## src/rtl/soc_system_pcp_0_cpu_0_oci_dct_packer_if.sv

```systemverilog
// Trace-atom input and DCT-frame output bundle of the OCI DCT packer.
// master = trace source plus frame consumer, slave = packer.
interface soc_system_pcp_0_cpu_0_oci_dct_packer_if #(
   parameter int ATOM_W = 2,
   parameter int DEPTH  = 15,
   parameter int CNT_W  = 4
);
   logic                      atom_valid;
   logic [ATOM_W-1:0]         atom_data;
   logic                      flush;
   logic                      test_ending;
   logic                      atom_ready;
   logic                      frame_valid;
   logic                      frame_ready;
   logic [ATOM_W*DEPTH-1:0]   frame_buffer;
   logic [CNT_W-1:0]          frame_count;

   modport master (
      output atom_valid, atom_data, flush, test_ending, frame_ready,
      input  atom_ready, frame_valid, frame_buffer, frame_count
   );

   modport slave (
      input  atom_valid, atom_data, flush, test_ending, frame_ready,
      output atom_ready, frame_valid, frame_buffer, frame_count
   );
endinterface

```

## src/rtl/soc_system_pcp_0_cpu_0_oci_dct_packer.sv

```systemverilog
// Packs 2-bit trace atoms into 15-atom DCT frames; a closed frame reaches the output one edge later.
// A full output slot parks the closed frame (atom_ready=0); atoms arriving then are dropped and counted.
module soc_system_pcp_0_cpu_0_oci_dct_packer #(
   parameter int ATOM_W = 2,
   parameter int DEPTH  = 15,
   parameter int CNT_W  = 4,
   parameter int DROP_W = 8
) (
   input  logic                          clk_i,
   input  logic                          reset_n_i,
   soc_system_pcp_0_cpu_0_oci_dct_packer_if.slave trc,
   output logic [ATOM_W*DEPTH-1:0]       dct_buffer_o,
   output logic [CNT_W-1:0]              dct_count_o,
   output logic [DROP_W-1:0]             drop_count_o,
   output logic                          test_has_ended_o
);
   localparam int FRAME_W = ATOM_W * DEPTH;

   localparam logic [0:0] ST_ACC  = 1'b0;
   localparam logic [0:0] ST_PEND = 1'b1;

   localparam logic [CNT_W-1:0]  FULL_CNT = CNT_W'(DEPTH);
   localparam logic [DROP_W-1:0] DROP_MAX = '1;

   logic [0:0]          state_q, state_d;
   logic [FRAME_W-1:0]  acc_buf_q, acc_buf_d;
   logic [CNT_W-1:0]    acc_cnt_q, acc_cnt_d;
   logic [FRAME_W-1:0]  frm_buf_q, frm_buf_d;
   logic [CNT_W-1:0]    frm_cnt_q, frm_cnt_d;
   logic                frm_vld_q, frm_vld_d;
   logic [DROP_W-1:0]   drop_q, drop_d;
   logic                end_armed_q, end_armed_d;
   logic                ended_q, ended_d;

   logic                atom_rdy;
   logic                slot_free;
   logic                accept;
   logic [FRAME_W-1:0]  post_buf;
   logic [CNT_W-1:0]    post_cnt;
   logic                close_req;
   logic                load;
   logic [FRAME_W-1:0]  load_buf;
   logic [CNT_W-1:0]    load_cnt;

   assign atom_rdy  = (state_q == ST_ACC);
   assign slot_free = !frm_vld_q || trc.frame_ready;
   assign accept    = trc.atom_valid && atom_rdy;

   // Accumulator as it stands after this cycle's atom, so a closing atom lands in its own frame.
   assign post_buf  = accept ? {acc_buf_q[FRAME_W-ATOM_W-1:0], trc.atom_data} : acc_buf_q;
   assign post_cnt  = acc_cnt_q + {{(CNT_W-1){1'b0}}, accept};
   assign close_req = (post_cnt == FULL_CNT) ||
                      ((trc.flush || trc.test_ending) && (post_cnt != '0));

   always_comb begin
      state_d   = state_q;
      acc_buf_d = acc_buf_q;
      acc_cnt_d = acc_cnt_q;
      load      = 1'b0;
      load_buf  = acc_buf_q;
      load_cnt  = acc_cnt_q;

      case (state_q)
         ST_ACC: begin
            acc_buf_d = post_buf;
            acc_cnt_d = post_cnt;
            if (close_req) begin
               if (slot_free) begin
                  load      = 1'b1;
                  load_buf  = post_buf;
                  load_cnt  = post_cnt;
                  acc_buf_d = '0;
                  acc_cnt_d = '0;
               end else begin
                  state_d = ST_PEND;
               end
            end
         end
         ST_PEND: begin
            if (slot_free) begin
               load      = 1'b1;
               acc_buf_d = '0;
               acc_cnt_d = '0;
               state_d   = ST_ACC;
            end
         end
         default: state_d = ST_ACC;
      endcase
   end

   always_comb begin
      frm_buf_d = frm_buf_q;
      frm_cnt_d = frm_cnt_q;
      frm_vld_d = frm_vld_q;
      if (load) begin
         frm_buf_d = load_buf;
         frm_cnt_d = load_cnt;
         frm_vld_d = 1'b1;
      end else if (trc.frame_ready) begin
         frm_vld_d = 1'b0;
      end
   end

   always_comb begin
      drop_d = drop_q;
      if (trc.atom_valid && !atom_rdy && (drop_q != DROP_MAX)) begin
         drop_d = drop_q + DROP_W'(1);
      end
   end

   // Finished only once nothing is left in the accumulator, parked, or unaccepted at the output.
   assign end_armed_d = end_armed_q || trc.test_ending;
   assign ended_d     = ended_q ||
                        (end_armed_q && (acc_cnt_q == '0) && (state_q == ST_ACC) && slot_free);

   always_ff @(posedge clk_i) begin
      if (!reset_n_i) begin
         state_q     <= ST_ACC;
         acc_buf_q   <= '0;
         acc_cnt_q   <= '0;
         frm_buf_q   <= '0;
         frm_cnt_q   <= '0;
         frm_vld_q   <= 1'b0;
         drop_q      <= '0;
         end_armed_q <= 1'b0;
         ended_q     <= 1'b0;
      end else begin
         state_q     <= state_d;
         acc_buf_q   <= acc_buf_d;
         acc_cnt_q   <= acc_cnt_d;
         frm_buf_q   <= frm_buf_d;
         frm_cnt_q   <= frm_cnt_d;
         frm_vld_q   <= frm_vld_d;
         drop_q      <= drop_d;
         end_armed_q <= end_armed_d;
         ended_q     <= ended_d;
      end
   end

   assign trc.atom_ready   = atom_rdy;
   assign trc.frame_valid  = frm_vld_q;
   assign trc.frame_buffer = frm_buf_q;
   assign trc.frame_count  = frm_cnt_q;

   assign dct_buffer_o     = acc_buf_q;
   assign dct_count_o      = acc_cnt_q;
   assign drop_count_o     = drop_q;
   assign test_has_ended_o = ended_q;
endmodule

```

## src/flat_wrapper.sv

```systemverilog
// flat-port wrapper written by rule: the top's interface ports become plain ports
module soc_system_pcp_0_cpu_0_oci_dct_packer_flat 
#(
   parameter int ATOM_W = 2,
   parameter int DEPTH  = 15,
   parameter int CNT_W  = 4,
   parameter int DROP_W = 8
)
  (clk_i, reset_n_i, dct_buffer_o, dct_count_o, drop_count_o, test_has_ended_o, trc_atom_valid, trc_atom_data, trc_flush, trc_test_ending, trc_frame_ready, trc_atom_ready, trc_frame_valid, trc_frame_buffer, trc_frame_count);
  soc_system_pcp_0_cpu_0_oci_dct_packer_if #(.ATOM_W(ATOM_W), .DEPTH(DEPTH), .CNT_W(CNT_W)) trc_i ();
  input  logic clk_i;
  input  logic reset_n_i;
  output logic [ATOM_W*DEPTH-1:0] dct_buffer_o;
  output logic [CNT_W-1:0] dct_count_o;
  output logic [DROP_W-1:0] drop_count_o;
  output logic test_has_ended_o;
  input wire logic [$bits(trc_i.atom_valid)-1:0] trc_atom_valid;
  input wire logic [$bits(trc_i.atom_data)-1:0] trc_atom_data;
  input wire logic [$bits(trc_i.flush)-1:0] trc_flush;
  input wire logic [$bits(trc_i.test_ending)-1:0] trc_test_ending;
  input wire logic [$bits(trc_i.frame_ready)-1:0] trc_frame_ready;
  output wire logic [$bits(trc_i.atom_ready)-1:0] trc_atom_ready;
  output wire logic [$bits(trc_i.frame_valid)-1:0] trc_frame_valid;
  output wire logic [$bits(trc_i.frame_buffer)-1:0] trc_frame_buffer;
  output wire logic [$bits(trc_i.frame_count)-1:0] trc_frame_count;
  assign trc_i.atom_valid = trc_atom_valid;
  assign trc_i.atom_data = trc_atom_data;
  assign trc_i.flush = trc_flush;
  assign trc_i.test_ending = trc_test_ending;
  assign trc_i.frame_ready = trc_frame_ready;
  assign trc_atom_ready = trc_i.atom_ready;
  assign trc_frame_valid = trc_i.frame_valid;
  assign trc_frame_buffer = trc_i.frame_buffer;
  assign trc_frame_count = trc_i.frame_count;
  soc_system_pcp_0_cpu_0_oci_dct_packer #(.ATOM_W(ATOM_W), .DEPTH(DEPTH), .CNT_W(CNT_W), .DROP_W(DROP_W)) u_core (.clk_i(clk_i), .reset_n_i(reset_n_i), .trc(trc_i), .dct_buffer_o(dct_buffer_o), .dct_count_o(dct_count_o), .drop_count_o(drop_count_o), .test_has_ended_o(test_has_ended_o));
endmodule
```

## config.mk

```make
export PLATFORM = asap7
export DESIGN_NAME = soc_system_pcp_0_cpu_0_oci_dct_packer_flat
export DESIGN_NICKNAME = d
export VERILOG_FILES = /design/src/rtl/soc_system_pcp_0_cpu_0_oci_dct_packer_if.sv /design/src/rtl/soc_system_pcp_0_cpu_0_oci_dct_packer.sv /design/src/flat_wrapper.sv
export SDC_FILE = /design/constraint.sdc
export NUM_CORES = 1
export LEC_CHECK = 0
export ABC_AREA = 1
export BUFFER_PORTS_ARGS = -buffer_cell BUFx2_ASAP7_75t_R
export CELL_PAD_IN_SITES_DETAIL_PLACEMENT = 0
export CELL_PAD_IN_SITES_GLOBAL_PLACEMENT = 2
export CORE_MARGIN = 2
export CORE_UTILIZATION = 36
export CORNER = WC
export DETAILED_ROUTE_END_ITERATION = 7
export PLACE_DENSITY_LB_ADDON = 0.1
export SETUP_SLACK_MARGIN = 50.0
export SLEW_MARGIN = 20
export SYNTH_ARGS = -nofsm -noshare
export SYNTH_HDL_FRONTEND = slang
export SYNTH_SLANG_ARGS = --single-unit
```

## constraint.sdc

```tcl
# times in ps, capacitances in fF
create_clock -name clk_i -period 690 [get_ports clk_i]
set_input_delay 138 -clock clk_i [delete_from_list [all_inputs] [get_ports clk_i]]
set_output_delay 138 -clock clk_i [all_outputs]
set_load 1 [all_outputs]
```

==> results of run 1 <==
[final timing paths]
kind	end	startpoint	cells after the start
max reg2reg	u_core.trc.frame_buffer[15]$_SDFFE_PN0P_	u_core.dct_count_o[1]$_SDFFE_PN0P_	11
min	u_core.end_armed_q$_SDFF_PN0_	trc_test_ending	2
min reg2reg	u_core.trc.frame_buffer[20]$_SDFFE_PN0P_	u_core.trc.frame_buffer[20]$_SDFFE_PN0P_	3
max	u_core.trc.frame_buffer[15]$_SDFFE_PN0P_	u_core.dct_count_o[1]$_SDFFE_PN0P_	11
[power groups by stage]
stage                     registers, mW  clock network (mW)  logic, mW
after floorplan                   0.131                   0     0.0769
after global placement            0.132                   0     0.0955
after detailed placement          0.132                   0     0.0960
after CTS                         0.127              0.0685     0.0962
after global routing              0.127              0.0721      0.102
final                             0.127              0.0671     0.0947
[worst max-delay path, stage by stage, from the launching register on]
cell      delay (ps)
DFFHQNx1         131
NOR2x1            64
INVx1             39
NOR2x1            33
INVx1             21
NAND2x1           21
NAND2x1           22
OAI21x1           25
AOI21x1           22
BUFx5             87
OAI21x1           35
AOI21x1           27
[flip-flops by register name, indices dropped and copies added (netlist names), 4 cells and up]
| name | flops |
|---|---|
| u_core.dct_buffer_o | 30 |
| u_core.dct_count_o | 4 |
| u_core.drop_count_o | 8 |
| u_core.trc.frame_buffer | 30 |
| u_core.trc.frame_count | 4 |
[cell families after synthesis]
| logic type | synth area share |
|---|---|
| AO/OA/AOI/OAI | 0.3206 |
| AND/OR/NAND/NOR | 0.2253 |
| buffers and inverters | 0.1062 |
| flip-flops | 0.3386 |
| XOR/XNOR | 0.009310 |
[area by class of cell]
type	instances	area, sq um	share of cell area
Clock inverter	2	0.1458	0.001860
Sequential cell	80	23.33	0.2977
Tap cell	100	2.916	0.03721
Inverter	92	4.068	0.05191
Timing Repair Buffer	104	8.194	0.1046
Multi-Input combinational cell	375	38.26	0.4882
Clock buffer	14	1.458	0.01860
[routing by layer]
metal,vias to the layer above,track usage
M7,-,0
M2,2652,0.1353
M3,189,0.1161
M4,54,0.02649
M5,0,0.01700
M1,1995,-
M6,0,0
[cells in the mapped netlist]
cell,n,area share
NAND2x1,110,0.14
AOI21x1,107,0.18
INVx1,91,0.058
DFFHQNx1,80,0.34
OAI21x1,44,0.074
NOR2x1,42,0.053
AO21x1,35,0.044
BUFx2,25,0.026
OA21x2,11,0.016
BUFx3,10,0.013
AND2x2,6,0.0076
AND3x1,6,0.0076
BUFx6f,4,0.0085
XOR2x2,4,0.0093
NAND2x2,2,0.0042
NAND3x1,2,0.0047
NOR2x2,2,0.0042
AND5x1,1,0.0017
AOI211x1,1,0.0025
INVx2,1,0.00085
NOR3x1,1,0.0023
OA211x2,1,0.0017
[stage by stage]
stage / power (mW) / hold slack [ps] / instance area (sq um)
after global placement: 0.2272 / 98.11 / 76.36
after global routing: 0.3012 / 75.59 / 78.37
final: 0.2888 / 82.59 / 78.37
after detailed placement: 0.2276 / 100.2 / 76.36
after CTS: 0.2917 / 77.99 / 77.96
after floorplan: 0.2076 / 95.49 / 68.91
==> flow_metrics.tcl, run 1 <==
set metrics [dict create \
    nFillCells 1053 \
    postLayoutCoreUtil 0.4216 \
    clock_latency_ps 95 \
    first_iter_violations 53 \
    clock_skew_ps 7.398 \
    fin_crit_ps 560.1 \
    initial_core_util 0.3707 \
    switching_share 0.3561 \
    routed.top_layer "M5" \
    netlist_area_sq_um 68.91 \
    status "complete, no violations" \
    worstSetupEndpointType "flop" \
    period_share 0.8118 \
    setup_viol 0 \
    synth.net_count 594 \
    finalNonFillerCells 767 \
    rrSetupSlack_ps 130 \
    tightest_slew_ps 189.4 \
    cts-root-buf "BUFx4" \
    htreeDepth 3 \
    clkPwrFrac 0.232 \
    critical_path.max_fanout 36 \
    crit_required_ps 762 \
    die_h_um 17.83 \
    holdBufCountCts 0 \
    switching_power_mw 0.1029 \
    power_frac_seq 0.440 \
    vias_per_cell 6.375 \
    rows 50 \
    wl_m4_um 120 \
    nets 670 \
    synth_cell_types 22 \
    max_freq_ghz 1.785 \
    grt_pass1_vias 4764 \
    io_pins 87 \
    placed_cells 749 \
    antenna_cells 0 \
    cts.repair.resized 0 \
    powerDensity_nw_per_um2 3686 \
    hpwl_um 1109 \
    dr.pass1.iters 2 \
    final_common_cell "NAND2x1" \
    cap_violations 0 \
    cts_setup_buffers 0 \
    arrival_ps 632 \
    crit_type "reg2reg" \
    coreArea_sq_um 185.9 \
    crit_path_start_kind "flop" \
    drive_above_1_share 0.2219 \
    areaGrowthSynthToFinish_pct 13.73 \
    grt_max_degree 45 \
    place_congestion 0.5443 \
    clkTransAtPathRegs_ps 39 \
    setup_ws_ps 129.9 \
    avgSynthCellArea_sq_um 0.1176 \
    wl_m3_um 726 \
    wl_per_cell_um 2.038 \
    syn_inst 586 \
    postRouteAntennaNets 0 \
    peakVddDrop_mv 0.8791 \
    ys_seq_area_frac 0.3386 \
    cts_buffer_depth 2 \
    comb_power_share 0.328 \
    p_int_mw 0.1850 \
    power_leakage_nw 949.1 \
    hold_viol 0 \
    drt-m2-wl_um 668 \
    grt_pass1_wl_um 2495 \
    cts_tree "done" \
    yosysWarnings 1 \
    port_buffers 86 \
    cts.sink_count 80 \
    die_x_um 17.83 \
    drc 0 \
    pre_cts_ws_ps 85.65 \
    final_cell_mix "NAND2x1, AOI21x1, BUFx2, INVx1, DFFHQNx1" \
    vias 4890 \
    grt_overflow 0 \
    ys_seq_elements 80 \
    grtUsageTotal 0.06041 \
    slew_headroom 0.4081 \
    slew_viol_final 0 \
    min_path_type "in2reg" \
    cts_buffers 9 \
    wl_um 1563 \
    tns_ps 0 \
    fp.dieArea_sq_um 318.1 \
    grt_setup_unrepaired "no" \
]
Power figures use the tool's default switching activity.
==> run 2: changes to the inputs <==
ABC_AREA = 0   (was 1)
CORE_UTILIZATION = 33   (was 36)
clock period = 460 ps   (was 690 ps; I/O delays follow)
==> run 2 against run 1 <==
The flow now finishes with violations (negative setup slack). Synthesized area unchanged. Synthesized cell count shrank 0.34%. Clock skew down 1.8 ps. Routed wire length rose by 28%. Worst hold slack got worse by 43 ps. Largest cell class unchanged. Setup slack lost 140 ps. Via count grew 16%. Combinational power increased by 35%. Cell area up 5.2%. Sequential share of layout area is 1.4 points lower. Utilization down 1.3 points.
==> flow_metrics.tcl, run 2 <==
set metrics [dict create \
    status "finished with violations" \
    violations "negative setup slack" \
    ys_seq_area_frac 0.3386 \
    cts.sink_count 80 \
    setup_viol 8 \
    powerDensity_nw_per_um2 5183 \
    min_path_cells 2 \
    coreArea_sq_um 201.7 \
    dr.pass1.iters 4 \
    max_freq_ghz 2.136 \
    grt_pass1_vias 5054 \
    tns_ps -41.23 \
    syn_inst 584 \
    wl_um 1993 \
    hp-start "trc_test_ending" \
    grt_max_degree 72 \
    grtUsageTotal 0.06729 \
    crit_path_start_kind "flop" \
    crit_type "reg2reg" \
    reg2reg_to "u_core.trc.frame_buffer[27]$_SDFFE_PN0P_" \
    power_leakage_nw 1106 \
    ys_seq_elements 80 \
    drc 0 \
    rows 52 \
    crit_required_ps 534 \
    yosys.area.top_type_share 0.3386 \
    slew_viol_final 0 \
    die_x_um 18.45 \
    grt_overflow 0 \
    async_reset_ff_frac 0 \
    hpwl_um 1205 \
    vias 5683 \
    synthTopCellsByArea "DFFHQNx1, OA21x2, NAND2x1, OA33x2, OA211x2" \
    synth.net_count 592 \
    yosys.cell_count.top_type "INVx1" \
    antenna_cells 0 \
    slew_headroom 0.3544 \
    cts_tree "done" \
    cts_buffer_depth 2 \
    areaGrowthSynthToFinish_pct 19.59 \
    tightest_slew_ps 206.6 \
    yosysWarnings 1 \
    reg2reg_depth 7 \
    synth_cell_types 30 \
    io_pins 87 \
    htreeDepth 3 \
    min_path_type "in2reg" \
    avgSynthCellArea_sq_um 0.1180 \
    pre_cts_ws_ps 18.80 \
    cap_violations 0 \
    first_iter_violations 153 \
    vias_per_cell 7.314 \
    initial_core_util 0.3417 \
    grt_pass1_wl_um 2923 \
    period_share 1.018 \
    drive_above_1_share 0.4621 \
    port_buffers 86 \
    setup_ws_ps -8.106 \
    place_congestion 0.5293 \
    hold_viol 0 \
    clock_latency_ps 95 \
    grt_setup_unrepaired "yes" \
    final_cell_mix "BUFx2, INVx1, DFFHQNx1, OA21x2, NAND2x1" \
    fin_crit_ps 468.1 \
    synth_ff_type "DFFHQNx1" \
    cts_buffers 9 \
    clkTransAtPathRegs_ps 36 \
    peakVddDrop_mv 1.302 \
    die_h_um 18.45 \
    synth_area_leader_cell "DFFHQNx1" \
    postRouteAntennaNets 0 \
    synthTopCellsByCount "INVx1, DFFHQNx1, OA21x2" \
    fp.dieArea_sq_um 340.4 \
    worstSetupEndpointType "flop" \
    rrSetupSlack_ps -8 \
    netlist_area_sq_um 68.91 \
    nets 676 \
    nFillCells 1065 \
    clock_skew_ps 5.624 \
    final_common_cell "BUFx2" \
    wl_per_cell_um 2.565 \
    min_to "u_core.end_armed_q$_SDFF_PN0_" \
    cts-root-buf "BUFx4" \
    r2r-start "u_core.state_q$_SDFF_PN0_" \
    arrival_ps 542 \
    critical_path.max_fanout 59 \
]
run 2: changes by cell type after synthesis, moves of 6 or more:
cell,delta
AND2x2,+6
OAI21x1,-41
OA211x2,+31
BUFx2,+22
OA33x2,+28
NOR2x1,-6
AO21x1,-24
INVx1,-7
OA21x2,+58
OR3x1,+37
NAND2x1,-46
AOI21x1,-107
AND4x1,+35
run 2: timing repair:
item,in CTS,in global routing
endpoints found under the setup margin,70,72
gates resized for setup,39,15
hold buffers,0,0
cloned,6,3
setup buffers,6,4
pin swaps,12,18
run 2: stage by stage:
step	hold slack, ps	power [mW]	area, sq um	utilization	cells
floorplan	94.70	0.2902	69.23	-	584
finish	39.09	0.4271	82.41	0.4086	777
detailed placement	96.31	0.3162	76.56	0.3796	742
global placement	96.90	0.3159	76.56	0.3796	742
CTS	35.19	0.4279	81.04	0.4018	770
global route	32.37	0.4417	82.41	0.4086	777
run 2: worst max-delay path: stages, from the launching register on:
cell and delay [ps]:
DFFHQNx3 126, BUFx6f 38, AND2x4 28, BUFx10 45, NAND2x1 39, OA21x2 40, OA33x2 39, AND4x1 45
run 2: area by class of cell:
cell class	instances	area, sq um	area share
multi-input cells	362	37.60	0.4563
clock buffers	15	1.662	0.02017
inverters	84	3.718	0.04512
repair buffers	131	12.96	0.1573
well taps	104	3.033	0.03680
flip-flops and latches	80	23.36	0.2834
clock inverters	1	0.07290	0.0008846
run 2: layer usage:
metal  vias up  wire length, um  GRT usage
M1        2197                -          -
M4          56              147    0.02084
M6           0                0          0
M3         294              898     0.1247
M5           0               53    0.01768
M7           -                0          0
M2        3136              894     0.1650
run 2: cell families (layout without fill, tap and decap cells):
group | Yosys count | after routing | share of synthesized area
DFF | 80 | 80 | 0.3386
xor gates and xnor gates | 5 | 5 | 0.01164
buffers and inverters | 142 | 231 | 0.1208
AOI/OAI and AO/OA | 156 | 156 | 0.2632
and+or+nand+nor | 201 | 201 | 0.2658
run 2: power breakdown:
| part | leakage, nW | total (mW) | internal, mW | switching [mW] |
|---|---|---|---|---|
| logic | 861 | 0.128 | 0.0699 | 0.0577 |
| registers | 216 | 0.192 | 0.181 | 0.0103 |
| clock network | 28.6 | 0.107 | 0.0493 | 0.0576 |
run 2: how the worst max path moves through the flow:
| stage | startpoint | end | slack [ps] |
|---|---|---|---|
| 2_1_floorplan | u_core.state_q$_SDFF_PN0_ | u_core.trc.frame_buffer[1]$_SDFFE_PN0P_ | 31 |
| 3_3_place_gp | u_core.state_q$_SDFF_PN0_ | u_core.dct_buffer_o[7]$_SDFFE_PN0P_ | 19 |
| 3_5_place_dp | u_core.state_q$_SDFF_PN0_ | u_core.dct_buffer_o[7]$_SDFFE_PN0P_ | 19 |
| 4_1_cts | u_core.state_q$_SDFF_PN0_ | u_core.dct_buffer_o[24]$_SDFFE_PN0P_ | 32 |
| 5_1_grt | u_core.state_q$_SDFF_PN0_ | u_core.trc.frame_buffer[27]$_SDFFE_PN0P_ | -16 |
| 6_report | u_core.state_q$_SDFF_PN0_ | u_core.trc.frame_buffer[27]$_SDFFE_PN0P_ | -8 |
